### config.mk
export PLATFORM = asap7
export DESIGN_NAME = gray_word_packer
export DESIGN_NICKNAME = d
export VERILOG_FILES = /design/src/rtl/gray_word_packer.sv
export SDC_FILE = /design/constraint.sdc
export NUM_CORES = 1
export LEC_CHECK = 0
export BUFFER_PORTS_ARGS = -buffer_cell BUFx4_ASAP7_75t_R
export CORE_MARGIN = 1
export CORE_UTILIZATION = 45
export CORNER = BC
export DETAILED_ROUTE_END_ITERATION = 10
export PLACE_DENSITY = 0.62
export SLEW_MARGIN = 20
export SYNTH_ARGS = -nofsm -noshare
export SYNTH_HDL_FRONTEND = slang
export SYNTH_SLANG_ARGS = --single-unit
### constraint.sdc
# times in ps, capacitances in fF
create_clock -name clk -period 325 [get_ports clk]
set_input_delay 97.5 -clock clk [delete_from_list [all_inputs] [get_ports clk]]
set_output_delay 97.5 -clock clk [all_outputs]
set_load 2 [all_outputs]
### src/rtl/gray_word_packer.sv
// rtl/gray_word_packer.sv - packs four 8-bit grayscale pixels per 32-bit word into a tagged FWFT FIFO
//
// Purpose: raster-tracks an unthrottled pixel stream and packs pixels x[1:0]=0..3
// into one word (pixel 0 in [7:0]). Each word carries sof/eol/eof flags. Words are
// buffered in a first-word-fall-through FIFO that feeds a ready/valid consumer.
//
// Ports:
//   clk, reset                 clock, asynchronous active-high reset
//   frame_sync                 pulse marking pixel (0,0) of a new frame
//   pixel_in, pixel_in_valid   pixel stream, always accepted
//   word_out, word_out_sof/eol/eof, word_out_valid, word_out_ready   word stream
//   overflow                   sticky: a completed word was dropped on a full FIFO
module gray_word_packer #(
  parameter int FRAME_WIDTH  = 1280,
  parameter int FRAME_HEIGHT = 720,
  parameter int FIFO_DEPTH   = 8
) (
  input  logic        clk,
  input  logic        reset,
  input  logic        frame_sync,
  input  logic [7:0]  pixel_in,
  input  logic        pixel_in_valid,
  output logic [31:0] word_out,
  output logic        word_out_sof,
  output logic        word_out_eol,
  output logic        word_out_eof,
  output logic        word_out_valid,
  input  logic        word_out_ready,
  output logic        overflow
);

  localparam int XW = $clog2(FRAME_WIDTH);
  localparam int YW = (FRAME_HEIGHT > 1) ? $clog2(FRAME_HEIGHT) : 1;
  localparam int AW = $clog2(FIFO_DEPTH);

  localparam logic [XW-1:0] X_LAST = XW'(FRAME_WIDTH - 1);
  localparam logic [YW-1:0] Y_LAST = YW'(FRAME_HEIGHT - 1);
  localparam logic [AW:0]   FULL_COUNT = (AW+1)'(FIFO_DEPTH);

  logic [XW-1:0] x, cur_x;
  logic [YW-1:0] y, cur_y;
  logic [7:0]    lane0, lane1, lane2;

  logic [34:0]   mem [FIFO_DEPTH];
  logic [AW-1:0] wr_ptr, rd_ptr;
  logic [AW:0]   count;
  logic [34:0]   rd_data;

  logic push, pop, push_ok, full;
  logic sof, eol, eof;

  // frame_sync re-bases the position for the pixel arriving in the same cycle,
  // so that pixel lands in lane 0 as (0,0) and any partial word is abandoned.
  always_comb begin
    cur_x = x;
    cur_y = y;
    if (frame_sync) begin
      cur_x = '0;
      cur_y = '0;
    end
  end

  assign eol  = (cur_x == X_LAST);
  assign eof  = eol && (cur_y == Y_LAST);
  assign sof  = (cur_y == '0) && (cur_x == XW'(3));

  assign full    = (count == FULL_COUNT);
  assign push    = pixel_in_valid && (cur_x[1:0] == 2'd3);
  assign pop     = word_out_valid && word_out_ready;
  // When full, a simultaneous pop frees the slot the push needs.
  assign push_ok = push && (!full || pop);

  always_ff @(posedge clk or posedge reset) begin
    if (reset) begin
      x     <= '0;
      y     <= '0;
      lane0 <= '0;
      lane1 <= '0;
      lane2 <= '0;
    end else if (pixel_in_valid) begin
      case (cur_x[1:0])
        2'd0:    lane0 <= pixel_in;
        2'd1:    lane1 <= pixel_in;
        2'd2:    lane2 <= pixel_in;
        default: ;
      endcase
      if (eol) begin
        x <= '0;
        y <= (cur_y == Y_LAST) ? '0 : cur_y + 1'b1;
      end else begin
        x <= cur_x + 1'b1;
        y <= cur_y;
      end
    end else if (frame_sync) begin
      x <= '0;
      y <= '0;
    end
  end

  // Storage needs no reset: outputs are masked by word_out_valid.
  always_ff @(posedge clk) begin
    if (push_ok) begin
      mem[wr_ptr] <= {eof, eol, sof, pixel_in, lane2, lane1, lane0};
    end
  end

  always_ff @(posedge clk or posedge reset) begin
    if (reset) begin
      wr_ptr   <= '0;
      rd_ptr   <= '0;
      count    <= '0;
      overflow <= 1'b0;
    end else begin
      if (push_ok) wr_ptr <= wr_ptr + 1'b1;
      if (pop)     rd_ptr <= rd_ptr + 1'b1;
      case ({push_ok, pop})
        2'b10:   count <= count + 1'b1;
        2'b01:   count <= count - 1'b1;
        default: ;
      endcase
      // A frame_sync cycle never completes a word, so clear and set cannot collide.
      if (frame_sync)         overflow <= 1'b0;
      else if (push && !push_ok) overflow <= 1'b1;
    end
  end

  assign word_out_valid = (count != '0);
  assign rd_data        = mem[rd_ptr];
  assign word_out       = word_out_valid ? rd_data[31:0] : 32'h0;
  assign word_out_sof   = word_out_valid && rd_data[32];
  assign word_out_eol   = word_out_valid && rd_data[33];
  assign word_out_eof   = word_out_valid && rd_data[34];

endmodule

### asap7_excerpts/config.mk
# Excerpt of asap7/config.mk
# A value set with ?= is a default, which the design's own settings replace.
export DONT_USE_CELLS          = *x1p*_ASAP7* *xp*_ASAP7*
export DONT_USE_CELLS          += SDF* ICG*
export MIN_ROUTING_LAYER       ?= M2
export MIN_CLK_ROUTING_LAYER   ?= M4
export MAX_ROUTING_LAYER       ?= M7
### asap7_excerpts/tech.lef
# Excerpt of asap7/lef/asap7_tech_1x_201209.lef
LAYER M1
  TYPE ROUTING ;
  DIRECTION VERTICAL ;
  PITCH 0.036 ;
  WIDTH 0.018 ;
END M1
LAYER M2
  TYPE ROUTING ;
  DIRECTION HORIZONTAL ;
  WIDTH 0.018 ;
  PITCH 0.045 0.036 ;
END M2
LAYER M3
  TYPE ROUTING ;
  DIRECTION VERTICAL ;
  PITCH 0.036 ;
  WIDTH 0.018 ;
END M3
LAYER M4
  TYPE ROUTING ;
  DIRECTION HORIZONTAL ;
  PITCH 0.048 ;
  WIDTH 0.024 ;
END M4
LAYER M5
  TYPE ROUTING ;
  DIRECTION VERTICAL ;
  PITCH 0.048 ;
  WIDTH 0.024 ;
END M5
LAYER M6
  TYPE ROUTING ;
  DIRECTION HORIZONTAL ;
  PITCH 0.064 ;
  WIDTH 0.032 ;
END M6
LAYER M7
  TYPE ROUTING ;
  DIRECTION VERTICAL ;
  PITCH 0.064 ;
  WIDTH 0.032 ;
  TYPE ROUTING ;
  DIRECTION VERTICAL ;
END M7
# Excerpt of asap7/lef/asap7sc7p5t_28_R_1x_220121a.lef
SITE asap7sc7p5t
  CLASS CORE ;
  SIZE 0.054 BY 0.270 ;
END asap7sc7p5t
### asap7_excerpts/setRC.tcl
# Excerpt of asap7/setRC.tcl
# kohm/um and fF/um, for estimates until the routed wires are extracted.
set_layer_rc -layer M2 -resistance 4.62311E-02 -capacitance 1.84542E-01
set_layer_rc -layer M3 -resistance 3.63251E-02 -capacitance 1.53955E-01
set_layer_rc -layer M4 -resistance 2.03083E-02 -capacitance 1.89434E-01
set_layer_rc -layer M5 -resistance 1.93005E-02 -capacitance 1.71593E-01
set_layer_rc -layer M6 -resistance 1.18619E-02 -capacitance 1.76146E-01
set_layer_rc -layer M7 -resistance 1.25311E-02 -capacitance 1.47030E-01
set_wire_rc -signal -resistance 3.23151E-02 -capacitance 1.73323E-01
set_wire_rc -clock -resistance 5.13971E-02 -capacitance 1.44549E-01
### asap7_excerpts/cells.lib
/* An excerpt, not the whole library; the values are those that the flow read. It holds, for a
   selection of cell families, the type with the most total area after synthesis of the first run.
   Some cells of the worst setup path after synthesis of the first run are included. Delay tables
   are given for some arcs of that path, cut to the rows and columns near its slews and loads. Of an
   arc's conditions, only those that set its delay on the path are kept. The other tables are
   samples, cut to their first index points. Units and nominal conditions, the same in each file,
   are given once. Other cells, attributes and tables are omitted. */
/* asap7/lib/NLDM/asap7sc7p5t_AO_RVT_FF_nldm_211120.lib.gz */
library (asap7sc7p5t_AO_RVT_FF_nldm_211120) {
  delay_model : table_lookup;
  capacitive_load_unit (1,ff);
  leakage_power_unit : "1pW";
  time_unit : "1ps";
  voltage_unit : "1V";
  nom_temperature : 0;
  nom_voltage : 0.77;
  operating_conditions (PVT_0P77V_0C) {
    process : 1;
    temperature : 0;
    voltage : 0.77;
  }
  lu_table_template (delay_template_7x7_x1) {
    variable_1 : input_net_transition;
    variable_2 : total_output_net_capacitance;
  }
  cell (AO21x1_ASAP7_75t_R) {
    area : 0.08748;
    pin (Y) {
      direction : output;
      function : "(A1 * A2) + (B)";
      max_capacitance : 46.08;
      timing () {
        related_pin : "B";
        timing_sense : positive_unate;
        timing_type : combinational;
        when : "(!A1 * A2)";
        cell_fall (delay_template_7x7_x1) {
          index_1 ("5, 10");
          index_2 ("0.72, 1.44, 2.88");
          values ( \
            "14.9859, 17.1689, 20.9613", \
            "16.1007, 18.2854, 22.0666" \
          );
        }
      }
    }
    pin (A1) {
      direction : input;
      capacitance : 0.620008;
    }
    pin (A2) {
      direction : input;
      capacitance : 0.634173;
    }
    pin (B) {
      direction : input;
      capacitance : 0.634463;
    }
  }
  cell (AOI21x1_ASAP7_75t_R) {
    area : 0.11664;
    leakage_power () {
      value : 80.7926;
    }
    pin (Y) {
      direction : output;
      function : "(!A1 * !B) + (!A2 * !B)";
      max_capacitance : 23.04;
    }
    pin (A1) {
      direction : input;
      capacitance : 1.23979;
    }
    pin (A2) {
      direction : input;
      capacitance : 1.08977;
    }
    pin (B) {
      direction : input;
      capacitance : 1.24162;
    }
  }
}
/* asap7/lib/NLDM/asap7sc7p5t_INVBUF_RVT_FF_nldm_220122.lib.gz */
library (asap7sc7p5t_INVBUF_RVT_FF_nldm_211120) {
  lu_table_template (delay_template_7x7_x1) {
    variable_1 : input_net_transition;
    variable_2 : total_output_net_capacitance;
  }
  cell (BUFx3_ASAP7_75t_R) {
    area : 0.08748;
    pin (Y) {
      direction : output;
      function : "A";
      max_capacitance : 92.16;
      timing () {
        related_pin : "A";
        timing_sense : positive_unate;
        timing_type : combinational;
        cell_rise (delay_template_7x7_x1) {
          index_1 ("20, 40");
          index_2 ("5.76, 11.52");
          values ( \
            "20.3944, 25.6585", \
            "24.0605, 29.4169" \
          );
        }
      }
    }
    pin (A) {
      direction : input;
      capacitance : 0.693513;
    }
  }
  cell (INVx1_ASAP7_75t_R) {
    area : 0.04374;
    pin (Y) {
      direction : output;
      function : "!A";
      max_capacitance : 46.08;
      timing () {
        related_pin : "A";
        timing_sense : negative_unate;
        timing_type : combinational;
        cell_fall (delay_template_7x7_x1) {
          index_1 ("10, 20, 40");
          index_2 ("2.88, 5.76, 11.52");
          values ( \
            "11.3697, 17.9746, 31.2557", \
            "14.3589, 21.2492, 34.4354", \
            "18.6943, 27.2499, 40.9069" \
          );
        }
      }
    }
    pin (A) {
      direction : input;
      capacitance : 0.683716;
    }
  }
}
/* asap7/lib/NLDM/asap7sc7p5t_OA_RVT_FF_nldm_211120.lib.gz */
library (asap7sc7p5t_OA_RVT_FF_nldm_211120) {
  lu_table_template (delay_template_7x7_x1) {
    variable_1 : input_net_transition;
    variable_2 : total_output_net_capacitance;
  }
  cell (OA211x2_ASAP7_75t_R) {
    area : 0.11664;
    pin (Y) {
      direction : output;
      function : "(A1 * B * C) + (A2 * B * C)";
      max_capacitance : 92.16;
      timing () {
        related_pin : "C";
        timing_sense : positive_unate;
        timing_type : combinational;
        when : "(A1 * A2 * B)";
        cell_fall (delay_template_7x7_x1) {
          index_1 ("20, 40");
          index_2 ("1.44, 2.88, 5.76");
          values ( \
            "31.9513, 34.8739, 39.486", \
            "39.046, 41.9706, 46.5695" \
          );
        }
      }
    }
    pin (A1) {
      direction : input;
      capacitance : 0.541166;
    }
    pin (A2) {
      direction : input;
      capacitance : 0.570419;
    }
    pin (B) {
      direction : input;
      capacitance : 0.437017;
    }
    pin (C) {
      direction : input;
      capacitance : 0.447261;
    }
  }
}
/* asap7/lib/NLDM/asap7sc7p5t_SIMPLE_RVT_FF_nldm_211120.lib.gz */
library (asap7sc7p5t_SIMPLE_RVT_FF_nldm_250407) {
  power_lut_template (power_template_7x7) {
    variable_1 : input_transition_time;
    variable_2 : total_output_net_capacitance;
  }
  cell (NAND2x1_ASAP7_75t_R) {
    area : 0.08748;
    cell_leakage_power : 73.0228;
    leakage_power () {
      value : 73.0228;
    }
    pin (Y) {
      direction : output;
      function : "(!A) + (!B)";
      max_capacitance : 46.08;
      internal_power () {
        related_pin : "B";
        rise_power (power_template_7x7) {
          index_1 ("5, 10, 20");
          index_2 ("0.72, 1.44");
          values ( \
            "0.258992, 0.283162", \
            "0.236216, 0.257186", \
            "0.228164, 0.240709" \
          );
        }
      }
    }
    pin (A) {
      direction : input;
      capacitance : 1.07898;
    }
    pin (B) {
      direction : input;
      capacitance : 1.08055;
    }
  }
}
/* asap7/lib/NLDM/asap7sc7p5t_SEQ_RVT_FF_nldm_220123.lib */
library (asap7sc7p5t_SEQ_RVT_FF_nldm_220123) {
  lu_table_template (delay_template_7x7) {
    variable_1 : input_net_transition;
    variable_2 : total_output_net_capacitance;
  }
  power_lut_template (passive_power_template_7x1) {
    variable_1 : input_transition_time;
  }
  cell (DFFASRHQNx1_ASAP7_75t_R) {
    area : 0.37908;
    pin (QN) {
      direction : output;
      function : "IQN";
      max_capacitance : 46.08;
      timing () {
        related_pin : "CLK";
        timing_sense : non_unate;
        timing_type : rising_edge;
        cell_rise (delay_template_7x7) {
          index_1 ("5, 10");
          index_2 ("0.72, 1.44");
          values ( \
            "36.9439, 40.4758", \
            "38.459, 42.001" \
          );
        }
      }
    }
    pin (CLK) {
      direction : input;
      capacitance : 0.503152;
    }
    pin (D) {
      direction : input;
      capacitance : 0.623429;
    }
    pin (RESETN) {
      direction : input;
      capacitance : 0.802909;
    }
    pin (SETN) {
      direction : input;
      capacitance : 1.16446;
    }
    ff (IQN,IQNN) {
      clear : "!SETN";
      clocked_on : "CLK";
      next_state : "!D";
      preset : "!RESETN";
    }
  }
  cell (DFFHQNx1_ASAP7_75t_R) {
    area : 0.2916;
    leakage_power () {
      value : 150.698;
    }
    pin (QN) {
      direction : output;
      function : "IQN";
      max_capacitance : 46.08;
    }
    pin (CLK) {
      direction : input;
      capacitance : 0.52201;
      internal_power () {
        when : "(!D * !QN)";
        fall_power (passive_power_template_7x1) {
          index_1 ("5, 10, 20");
          values ( \
            "0.729938, 0.724046, 0.718802" \
          );
        }
      }
    }
    pin (D) {
      direction : input;
      capacitance : 0.62135;
    }
    ff (IQN,IQNN) {
      clocked_on : "CLK";
      next_state : "!D";
    }
  }
}
Use of the excerpt's cells after synthesis of the first run
{"lib_cell": "DFFHQNx1", "count": 280, "total_area_um2": 81.648}
{"lib_cell": "NAND2x1", "count": 249, "total_area_um2": 21.783}
{"lib_cell": "DFFASRHQNx1", "count": 56, "total_area_um2": 21.228}
{"lib_cell": "AOI21x1", "count": 145, "total_area_um2": 16.913}
{"lib_cell": "OA211x2", "count": 143, "total_area_um2": 16.680}
{"lib_cell": "INVx1", "count": 163, "total_area_um2": 7.130}
{"lib_cell": "AO21x1", "count": 52, "total_area_um2": 4.549}
{"lib_cell": "BUFx3", "count": 34, "total_area_um2": 2.974}
{"lib_cell": "types not in the excerpt (30)", "count": 682, "total_area_um2": 63.029}
{"lib_cell": "all cells", "count": 1804, "total_area_um2": 235.934}

Slew, load and delay along the worst setup path after synthesis of the first run
No wires, ideal clock.
{"block": "synth_launch", "kind": "reg-to-output", "launch_clk_at_ps": 0.0}
{"lib_cell": "DFFASRHQNx1", "pins": "CLK to QN", "edge_in_out": "rise to rise", "in_slew_ps": 0.0, "fanout": 1, "load_cap_fF": 0.58, "cell_delay_ps": 34.7, "t_out_ps": 34.7}
{"lib_cell": "BUFx2", "pins": "A to Y", "edge_in_out": "rise to rise", "in_slew_ps": 12.5, "fanout": 4, "load_cap_fF": 2.31, "cell_delay_ps": 16.4, "t_out_ps": 51.2}
{"lib_cell": "BUFx2", "pins": "A to Y", "edge_in_out": "rise to rise", "in_slew_ps": 10.2, "fanout": 10, "load_cap_fF": 5.89, "cell_delay_ps": 21.0, "t_out_ps": 72.2}
{"lib_cell": "BUFx3", "pins": "A to Y", "edge_in_out": "rise to rise", "in_slew_ps": 20.3, "fanout": 10, "load_cap_fF": 10.39, "cell_delay_ps": 24.7, "t_out_ps": 96.9}
{"lib_cell": "INVx1", "pins": "A to Y", "edge_in_out": "rise to fall", "in_slew_ps": 23.9, "fanout": 10, "load_cap_fF": 5.03, "cell_delay_ps": 20.6, "t_out_ps": 117.5}
{"lib_cell": "OA211x2", "pins": "C to Y", "edge_in_out": "fall to fall", "in_slew_ps": 28.7, "fanout": 1, "load_cap_fF": 0.63, "cell_delay_ps": 33.4, "t_out_ps": 150.9}
{"lib_cell": "AO21x1", "pins": "B to Y", "edge_in_out": "fall to fall", "in_slew_ps": 9.3, "fanout": 1, "load_cap_fF": 0.57, "cell_delay_ps": 15.5, "t_out_ps": 166.3}
{"lib_cell": "OA211x2", "pins": "A2 to Y", "edge_in_out": "fall to fall", "in_slew_ps": 6.8, "fanout": 1, "load_cap_fF": 2.00, "cell_delay_ps": 23.8, "t_out_ps": 190.2}
{"block": "synth_path_end", "arrival_ps": 190.2, "required_time_ps": 227.5, "setup_slack_ps": 37.3}

==> results of run 1 <==
repair_timing:
item,4_1_cts,5_1_grt
pin swaps,9,11
setup buffers,5,7
gates cloned,8,6
gates resized for setup,35,39
setup endpoints to repair,36,36
placed cells by master, fill, tap and decap left out, drive strengths merged:
cell	Yosys	final
AO21	52	52
AND3	41	41
NAND2	250	250
FA	1	1
AND5	2	2
TIEHI	1	56
OR3	81	81
OA21	142	142
NOR2	29	29
OA211	143	143
INV	165	171
BUF	165	162
OR5	2	2
AOI21	145	145
OR2	38	38
CKINVDC	0	1
XNOR2	12	12
AND2	161	161
OAI21	5	5
OR4	17	17
AND4	8	8
DFFHQN	280	280
NOR3	2	2
AO32	1	1
XOR2	5	5
DFFASRHQN	56	56
sequential cells by signal (all words and copies together) (netlist names):
register and flops:
mem 280, x 11, y 10, lane0 8
lane1 8, lane2 8, count 4, rd_ptr 3
wr_ptr 3, overflow 1
routing by layer:
layer	track usage, %	vias up
M1	-	5943
M2	24.4	8910
M3	20.0	689
M4	1.48	66
M5	1.34	0
M6	0	0
M7	0	-
synthesized netlist by cell type, drive strengths merged:
cell / number / area share [%]
XNOR2: 12 / 0.82
OAI21: 5 / 0.25
OR4: 17 / 0.74
AND2: 161 / 6.0
FA: 1 / 0.087
XOR2: 5 / 0.34
AO32: 1 / 0.049
AND5: 2 / 0.099
OR2: 38 / 1.4
DFFHQN: 280 / 35
DFFASRHQN: 56 / 9.0
NOR3: 2 / 0.14
TIEHI: 1 / 0.019
OA211: 143 / 7.1
AOI21: 145 / 7.2
OR5: 2 / 0.11
INV: 165 / 3.1
AND4: 8 / 0.35
NAND2: 250 / 9.3
AO21: 52 / 1.9
NOR2: 29 / 1.1
OR3: 81 / 3.0
OA21: 142 / 6.1
AND3: 41 / 1.5
BUF: 165 / 5.7
final timing paths:
| path | to | slack [ps] | cells after the start |
|---|---|---|---|
| min in group asynchronous | wr_ptr[1] | 55 | 2 |
| hold / removal | mem[4][13] | 36 | 1 |
| hold reg to reg | mem[4][13] | 36 | 1 |
| setup / recovery | word_out[2] | -37 | 7 |
| max in group asynchronous | lane0[2] | 194 | 3 |
| setup reg to reg | mem[1][3] | 79 | 6 |
cell families after synthesis:
logic type | Yosys count
xor+xnor | 17
simple gates | 631
other cells | 1
compound gates | 488
flops | 336
buf+inv | 330
fa+ha+maj | 1
worst max-delay path: cells and delay by family (launching register included):
kind            cells  cell delay, ps
buf+inv             4              81
flops               1              49
simple gates        2              37
compound gates      1              23
layout make-up:
| type | instances | area, sq um |
|---|---|---|
| fillers | 2592 | 262 |
| multi-input cells | 1137 | 113 |
| flip-flops and latches | 336 | 103 |
| repair buffers | 135 | 18.2 |
| inverters | 165 | 7.28 |
| clock buffers | 27 | 6.91 |
| well taps | 168 | 4.90 |
| tie cells | 56 | 2.45 |
| clock inverters | 7 | 0.802 |
per-stage QoR:
stage / power [W] / hold slack, ps / instance area (sq um) / worst slack [ps]
2_1_floorplan: 0.00468 / 35.5 / 238 / 37.3
3_3_place_gp: 0.00518 / 36.1 / 242 / 29.1
3_5_place_dp: 0.00519 / 36.5 / 242 / 28.8
4_1_cts: 0.00653 / 36.7 / 253 / -35.1
5_1_grt: 0.00687 / 37.2 / 256 / -44.8
6_report: 0.00668 / 36.3 / 256 / -36.9
power groups by stage:
stage / registers, W / logic [W] / clock network (W)
after floorplan: 0.00242 / 0.00226 / 0
after global placement: 0.00258 / 0.00261 / 0
after detailed placement: 0.00258 / 0.00261 / 0
after CTS: 0.00252 / 0.00283 / 0.00118
after global routing: 0.00254 / 0.00311 / 0.00122
final: 0.00252 / 0.00299 / 0.00117
==> flow_summary.json, run 1 <==
{
  "power_switching_w": 0.00218,
  "chipHeight_um": 24.9,
  "outcome": "finished with violations",
  "ys_types": 38,
  "grt_setup_unrepaired": "yes",
  "critPathMaxStageDelay_ps": 49,
  "grt_pass1_wl_um": 7700,
  "crit_start": "rd_ptr[0]",
  "drive_gt1_share_pct": 36.7,
  "root_buffer": "BUFx8",
  "fin_crit_ps": 362,
  "drtPass1Iterations": 4,
  "cts.clk_slew.worst_paths_ps": 19,
  "grt_max_degree": 39,
  "ant_nets": 0,
  "post-route-period-util_pct": 111,
  "wl_m2_um": 2160,
  "wire_per_inst_um": 2.51,
  "initial_utilization_pct": 45.5,
  "fp.coreArea_sq_um": 518,
  "drv_cap": 0,
  "syn-cell-area_sq_um": 236,
  "critPathCaptureType": "output pin",
  "crit_path_cell_trace": "BUFx6f, BUFx3, BUFx16f, OA211x2, OR3x1, AND3x1, BUFx4",
  "wl_m3_um": 2490,
  "vdd_drop_max_mv": 7.90,
  "finalMaxSlewViolations": 0,
  "swShare_pct": 32.7,
  "io_pins": 50,
  "viasPerCell": 7.68,
  "dr_total_vias": 15608,
  "p_clk_share_pct": 17.5,
  "arrival_ps": 264,
  "ys_warn_count": 1,
  "fin_skew_ps": 7.55,
  "cellPowerDensity_nw_per_um2": 26100,
  "synth_compound_area_share_pct": 22.6,
  "rows": 84,
  "wl_m4_um": 381,
  "clock_latency_ps": 70,
  "seqPwrFrac_pct": 37.7,
  "synth-seq-cells": 336,
  "critPathLaunchType": "register",
  "grt_pass1_vias": 13972,
  "worstHoldStart": "mem[4][13]",
  "yosys.area_share.simple_pct": 23.8,
  "die_area_sq_um": 620,
  "drc": 0,
  "slew_headroom_pct": 62.3,
  "setup_violations": 35,
  "dp_hpwl_um": 3120,
  "critical_path_class": "reg2out",
  "synth_fa_ha_area_share_pct": 0.0865,
  "gp_congestion": 0.544,
  "die_w_um": 24.9,
  "cts_tree": "built",
  "fin_ws_ps": -36.9,
  "worstMarginPinSlew_ps": 121,
  "routed_wl_um": 5110,
  "synth_comb_area_leader": "simple AND/OR/NAND/NOR gates",
  "regToRegStartpoint": "x[0]",
  "crit_path_top_delay_cell": "DFFASRHQNx1",
  "violations": "negative setup slack",
  "fmax_ghz": 2.76,
  "grt-ovfl-total": 0,
  "cts.sinks": 336,
  "instances_no_fill": 2031,
  "htreeDepth": 1,
  "io_buffers": 49,
  "hold_viol_final": 0,
  "cellLeakagePower_nw": 176,
  "hold_buffers": 0,
  "synth-seq-area-share_pct": 43.6,
  "layout.nets": 1864,
  "p_comb_share_pct": 44.8,
  "grt_usage_pct": 9.74,
  "cp.required_ps": 228,
  "diodes": 0,
  "cts_made_buffers": 19,
  "topRoutingLayerUsed": "M5",
  "area_growth_pct": 8.47,
  "finish.utilization_pct": 49.4,
  "dr.first_iter.drc_count": 356,
  "hold_path.class": "reg2reg",
  "critPathMaxFanout": 19,
  "syn_avg_cell_area_sq_um": 0.131,
  "clock_path_buffers": 3,
  "synth-xor-area-share_pct": 1.16,
  "p_int_w": 0.00450,
  "dp.cells": 1972,
  "final.setup.tns_ps": -1084,
  "syn_inst": 1804
}
Note: power is estimated with default switching activity, not from simulation.
==> run 2, diff against run 1 <==
GPL_TIMING_DRIVEN = 0   (was unset)
==> run 2 against run 1 <==
The flow still finishes with violations (negative setup slack). Sequential cell count unchanged. Clock power decreased by 3%. Setup slack got worse by 4.5 ps. Critical path depth unchanged. Sequential power decreased by 6%. Largest cell class unchanged. Count of clock-buffer cells in the layout increased by 4. Largest power group unchanged. Critical path type unchanged. Design area increased by 1.8%.
==> flow_summary.json, run 2 (synthesis gave the netlist of run 1 again) <==
{
  "initial_utilization_pct": 45.5,
  "critPathLaunchType": "register",
  "critical_path_class": "reg2out",
  "clock_path_buffers": 3,
  "critPathCaptureType": "output pin",
  "cts.clk_slew.worst_paths_ps": 16,
  "final.setup.tns_ps": -1262,
  "cts_made_buffers": 19,
  "fin_ws_ps": -41.5,
  "cellLeakagePower_nw": 180,
  "regArea_sq_um": 103,
  "reg.largest.list": "mem: 280 flops, x: 11 flops, y: 10 flops",
  "top_register": "mem",
  "clock_latency_ps": 69,
  "area_growth_pct": 10.4,
  "instances_no_fill": 2125,
  "io_buffers": 49,
  "outcome": "finished with violations",
  "cp.required_ps": 228,
  "grt_pass1_wl_um": 8250,
  "fin_hold_ws_ps": 36.4,
  "finalPower_w": 0.00666,
  "dr.first_iter.drc_count": 305,
  "chipHeight_um": 24.9,
  "multi_input_area_sq_um": 113,
  "root_buffer": "BUFx8",
  "cts_tree": "built",
  "grt-ovfl-total": 0,
  "ant_nets": 0,
  "critPathMaxStageDelay_ps": 43,
  "grt_pass1_vias": 14184,
  "layout_common_cells": "DFFHQNx1, NAND2x1, INVx1, AND2x2, AOI21x1",
  "slew_headroom_pct": 77.5,
  "hold_path.class": "reg2reg",
  "viasPerCell": 7.69,
  "arrival_ps": 269,
  "grt_usage_pct": 10.7,
  "hold_buffers": 0,
  "rows": 84,
  "drive_gt1_share_pct": 39.8,
  "fin_skew_ps": 6.80,
  "final_common_cell": "DFFHQNx1",
  "cp_common_cell": "BUFx6f",
  "drv_cap": 0,
  "grt_max_degree": 25,
  "dr_total_vias": 16346,
  "cts.sinks": 336,
  "violations": "negative setup slack",
  "crit_path_top_delay_cell": "DFFASRHQNx1",
  "drtPass1Iterations": 4,
  "setup_violations": 35,
  "dp_hpwl_um": 3990,
  "diodes": 0,
  "vdd_drop_max_mv": 7.32,
  "die_area_sq_um": 620,
  "routed_wl_um": 5620,
  "wire_per_inst_um": 2.65,
  "finalMaxSlewViolations": 0,
  "layout.nets": 1959,
  "fp.coreArea_sq_um": 518,
  "crit_path_cell_trace": "BUFx6f, BUFx6f, BUFx6f, OA211x2, OR3x1, OA211x2, BUFx4",
  "worstMarginPinSlew_ps": 71.9,
  "fmax_ghz": 2.73,
  "fillerInstances": 2693,
  "htreeDepth": 1,
  "io_pins": 50,
  "gp_congestion": 0.576,
  "fin_crit_ps": 366,
  "die_w_um": 24.9,
  "dp.cells": 2078,
  "hold_viol_final": 0,
  "drc": 0,
  "largest_reg_flops": 280,
  "post-route-period-util_pct": 113,
  "grt_setup_unrepaired": "yes",
  "cellPowerDensity_nw_per_um2": 25600,
  "dp_slack_ps": -16.1,
  "critPathMaxFanout": 10
}
-- run 2: cell types whose count changed in the layout (fill, tap and decap cells not counted), moves of 6 or more --
cell | before | now
BUFx2 | 4 | 94
BUFx3 | 42 | 54
BUFx4 | 33 | 42
BUFx16f | 24 | 17
BUFx12f | 5 | 11
BUFx6f | 28 | 22
-- run 2: repair_timing --
item / in CTS / in global routing
gates cloned: 1 / 2
pin swaps: 19 / 14
setup buffers: 8 / 4
setup endpoints to repair: 36 / 36
gates resized for setup: 80 / 31
-- run 2: cell type report --
type,count,share of cell area (%)
timing repair buffer,66,2.97
buffer,164,5.97
inverter,165,2.83
clock buffer,31,2.66
sequential,336,39.5
multi-input combinational,1137,43.2
clock inverter,2,0.0672
tap,168,1.88
tie,56,0.940
-- run 2: metal layers --
| layer | track usage, % | up-vias | wire length [um] |
|---|---|---|---|
| M6 | 0 | 0 | 0 |
| M5 | 1.17 | 0 | 64 |
| M7 | 0 | - | 0 |
| M1 | - | 6132 | - |
| M2 | 26.9 | 9310 | 2320 |
| M4 | 1.60 | 57 | 465 |
| M3 | 22.3 | 847 | 2780 |
-- run 2: where the power goes --
group          switching, W  total, W  internal (W)  leakage, nW
Combinational       0.00147   0.00314       0.00167          128
Sequential         0.000189   0.00238       0.00219         45.1
Clock              0.000554   0.00113      0.000579         6.75
Total               0.00222   0.00666       0.00444          180
-- run 2: stage by stage --
step	util [%]	area, sq um
6_report	50.3	261
5_1_grt	50.3	261
4_1_cts	50.0	259
3_5_place_dp	48.0	249
3_3_place_gp	47.9	248
2_1_floorplan	-	238
-- run 2: path summary, 6_finish.rpt --
path                           endpoint  slack (ps)       start  depth (start not counted)
hold reg to reg              mem[4][20]          36  mem[4][20]                          1
min in group asynchronous          y[8]          45       reset                          2
hold / removal               mem[4][20]          36  mem[4][20]                          1
setup / recovery           word_out[27]         -41   rd_ptr[0]                          7
setup reg to reg             mem[7][12]          76        x[1]                          8
max in group asynchronous      lane0[7]         209       reset                          4
-- run 2: critical path: cells and delay by family (launching register included) --
| kind | cells | cell delay, ps |
|---|---|---|
| DFF | 1 | 43 |
| buffers and inverters | 4 | 74 |
| and+or+nand+nor | 1 | 23 |
| AOI/OAI and AO/OA | 2 | 51 |
==> run 3, diff against run 2 <==
PLACE_DENSITY = 0.69   (was 0.62)
==> run 3 against run 2 <==
Register-to-register slack better by 2 ps. Clock power grew 4%. The run still ends with negative setup slack unresolved. Critical endpoint is now word_out_eof. Combinational power is essentially flat. Global-route usage is 0.14 points lower. Non-clock buffer count rose by 1. Sequential cell count stayed put. Die area unchanged. Largest power group unchanged.
==> flow_summary.json, run 3 (synthesis gave the netlist of run 1 again) <==
{
  "wl_m4_um": 534,
  "hold_buffers": 0,
  "dp_hpwl_um": 3860,
  "drc": 0,
  "wire_per_inst_um": 2.59,
  "final_common_cell": "DFFHQNx1",
  "critPathCaptureType": "output pin",
  "fp.coreArea_sq_um": 518,
  "layout_common_cells": "DFFHQNx1, NAND2x1, INVx1, AND2x2, AOI21x1",
  "reg.largest.list": "mem: 280 flops, x: 11 flops, y: 10 flops",
  "cellPowerDensity_nw_per_um2": 25800,
  "power_switching_w": 0.00223,
  "routed_wl_um": 5500,
  "drtPass1Iterations": 4,
  "cp.required_ps": 228,
  "seqPwrFrac_pct": 35.5,
  "worstMarginPinSlew_ps": 99.6,
  "chipHeight_um": 24.9,
  "fin_crit_ps": 363,
  "critical_path_class": "reg2out",
  "cts.clk_slew.worst_paths_ps": 13,
  "violations": "negative setup slack",
  "p_int_w": 0.00448,
  "crit_path_cell_trace": "BUFx6f, BUFx12f, BUFx4f, NAND2x1, OA211x2, OR3x1, AND3x1, BUFx4",
  "post-route-period-util_pct": 112,
  "dr_total_vias": 16414,
  "ant_nets": 0,
  "cts_made_buffers": 19,
  "htreeDepth": 1,
  "io_pins": 50,
  "dp_slack_ps": -14.4,
  "clock_path_buffers": 3,
  "grt-ovfl-total": 0,
  "drive_gt1_share_pct": 39.8,
  "critPathLaunchType": "register",
  "swShare_pct": 33.2,
  "gp_congestion": 0.571,
  "top_register": "mem",
  "finalPower_w": 0.00671,
  "grt_max_degree": 33,
  "fmax_ghz": 2.76,
  "fin_skew_ps": 7.41,
  "grt_pass1_vias": 14224,
  "p_comb_share_pct": 46.9,
  "cts.sinks": 336,
  "critPathMaxStageDelay_ps": 42,
  "area_growth_pct": 10.4,
  "vdd_drop_max_mv": 7.92,
  "largest_reg_flops": 280,
  "wl_m3_um": 2720,
  "root_buffer": "BUFx8",
  "p_clk_share_pct": 17.6,
  "die_area_sq_um": 620,
  "hold_path.class": "reg2reg",
  "critPathMaxFanout": 10,
  "diodes": 0,
  "outcome": "finished with violations",
  "fillerInstances": 2592,
  "rows": 84,
  "cts_tree": "built",
  "final.setup.tns_ps": -1143,
  "clock_latency_ps": 68,
  "grt_usage_pct": 10.6,
  "layout.nets": 1961,
  "viasPerCell": 7.72,
  "die_w_um": 24.9,
  "setup_violations": 35,
  "grt_pass1_wl_um": 8200,
  "arrival_ps": 265,
  "crit_path_top_delay_cell": "DFFASRHQNx1",
  "grt_setup_unrepaired": "yes",
  "initial_utilization_pct": 45.5,
  "slew_headroom_pct": 68.9,
  "drv_cap": 0,
  "finalMaxSlewViolations": 0,
  "hold_viol_final": 0,
  "cellLeakagePower_nw": 180,
  "io_buffers": 49,
  "fin_hold_ws_ps": 36.6,
  "wl_m2_um": 2160,
  "dr.first_iter.drc_count": 360,
  "fin_ws_ps": -37.5
}
-- run 3: changes by cell type in the layout (fill, tap and decap cells not counted), sizes merged --
cell | previous run | this run
BUF | 261 | 260
INV | 167 | 170
-- run 3: final timing paths --
path	cells after the start	slack (ps)	endpoint	from
min	1	37	mem[2][18]	mem[2][18]
max reg2reg	6	78	y[8]	x[1]
min in group asynchronous	2	53	lane2[2]	reset
max	8	-38	word_out_eof	rd_ptr[0]
max in group asynchronous	3	216	rd_ptr[1]	reset
min reg2reg	1	37	mem[2][18]	mem[2][18]
-- run 3: through the flow --
step | utilization (%) | instances | instance area [sq um]
global placement | 47.9 | 2076 | 248
detailed placement | 48.0 | 2077 | 249
finish | 50.3 | 2127 | 261
CTS | 50.2 | 2124 | 260
floorplan | - | 1859 | 238
global route | 50.3 | 2127 | 261
-- run 3: critical path: cells and delay by family (launching register included) --
family	cells	cell delay, ps
AOI/OAI and AO/OA	1	27
DFF	1	42
and+or+nand+nor	3	46
buffers and inverters	4	74
-- run 3: cell type report --
cell class / instances / area (sq um) / area share, %
plain buffers: 164 / 15.1 / 5.81
clock buffers: 29 / 7.23 / 2.78
clock inverters: 4 / 0.379 / 0.146
inverters: 165 / 7.45 / 2.86
multi-input cells: 1137 / 112 / 43.2
flip-flops and latches: 336 / 103 / 39.5
well taps: 168 / 4.90 / 1.88
tie cells: 56 / 2.45 / 0.940
repair buffers: 67 / 7.54 / 2.89
repair inverters: 1 / 0.0875 / 0.0336
-- run 3: what timing repair did --
item / CTS / global route
gates cloned: 6 / 0
setup buffers: 8 / 4
pin swaps: 18 / 20
resized for setup: 104 / 11
endpoints found under the setup margin: 36 / 36
-- run 3: power groups by stage --
stage          clock network, W  registers, W  logic [W]
2_1_floorplan                 0       0.00242    0.00226
3_3_place_gp                  0       0.00244    0.00287
3_5_place_dp                  0       0.00244    0.00289
4_1_cts                 0.00119       0.00238    0.00312
5_1_grt                 0.00123       0.00240    0.00326
6_report                0.00118       0.00238    0.00315
-- run 3: per-layer routing --
layer	vias up	global-route usage (%)	part of all wire (%)
M7	-	0	0
M3	937	22.2	49
M6	0	0	0
M5	0	1.23	1.5
M1	6137	-	-
M2	9265	26.3	39
M4	75	1.65	9.7
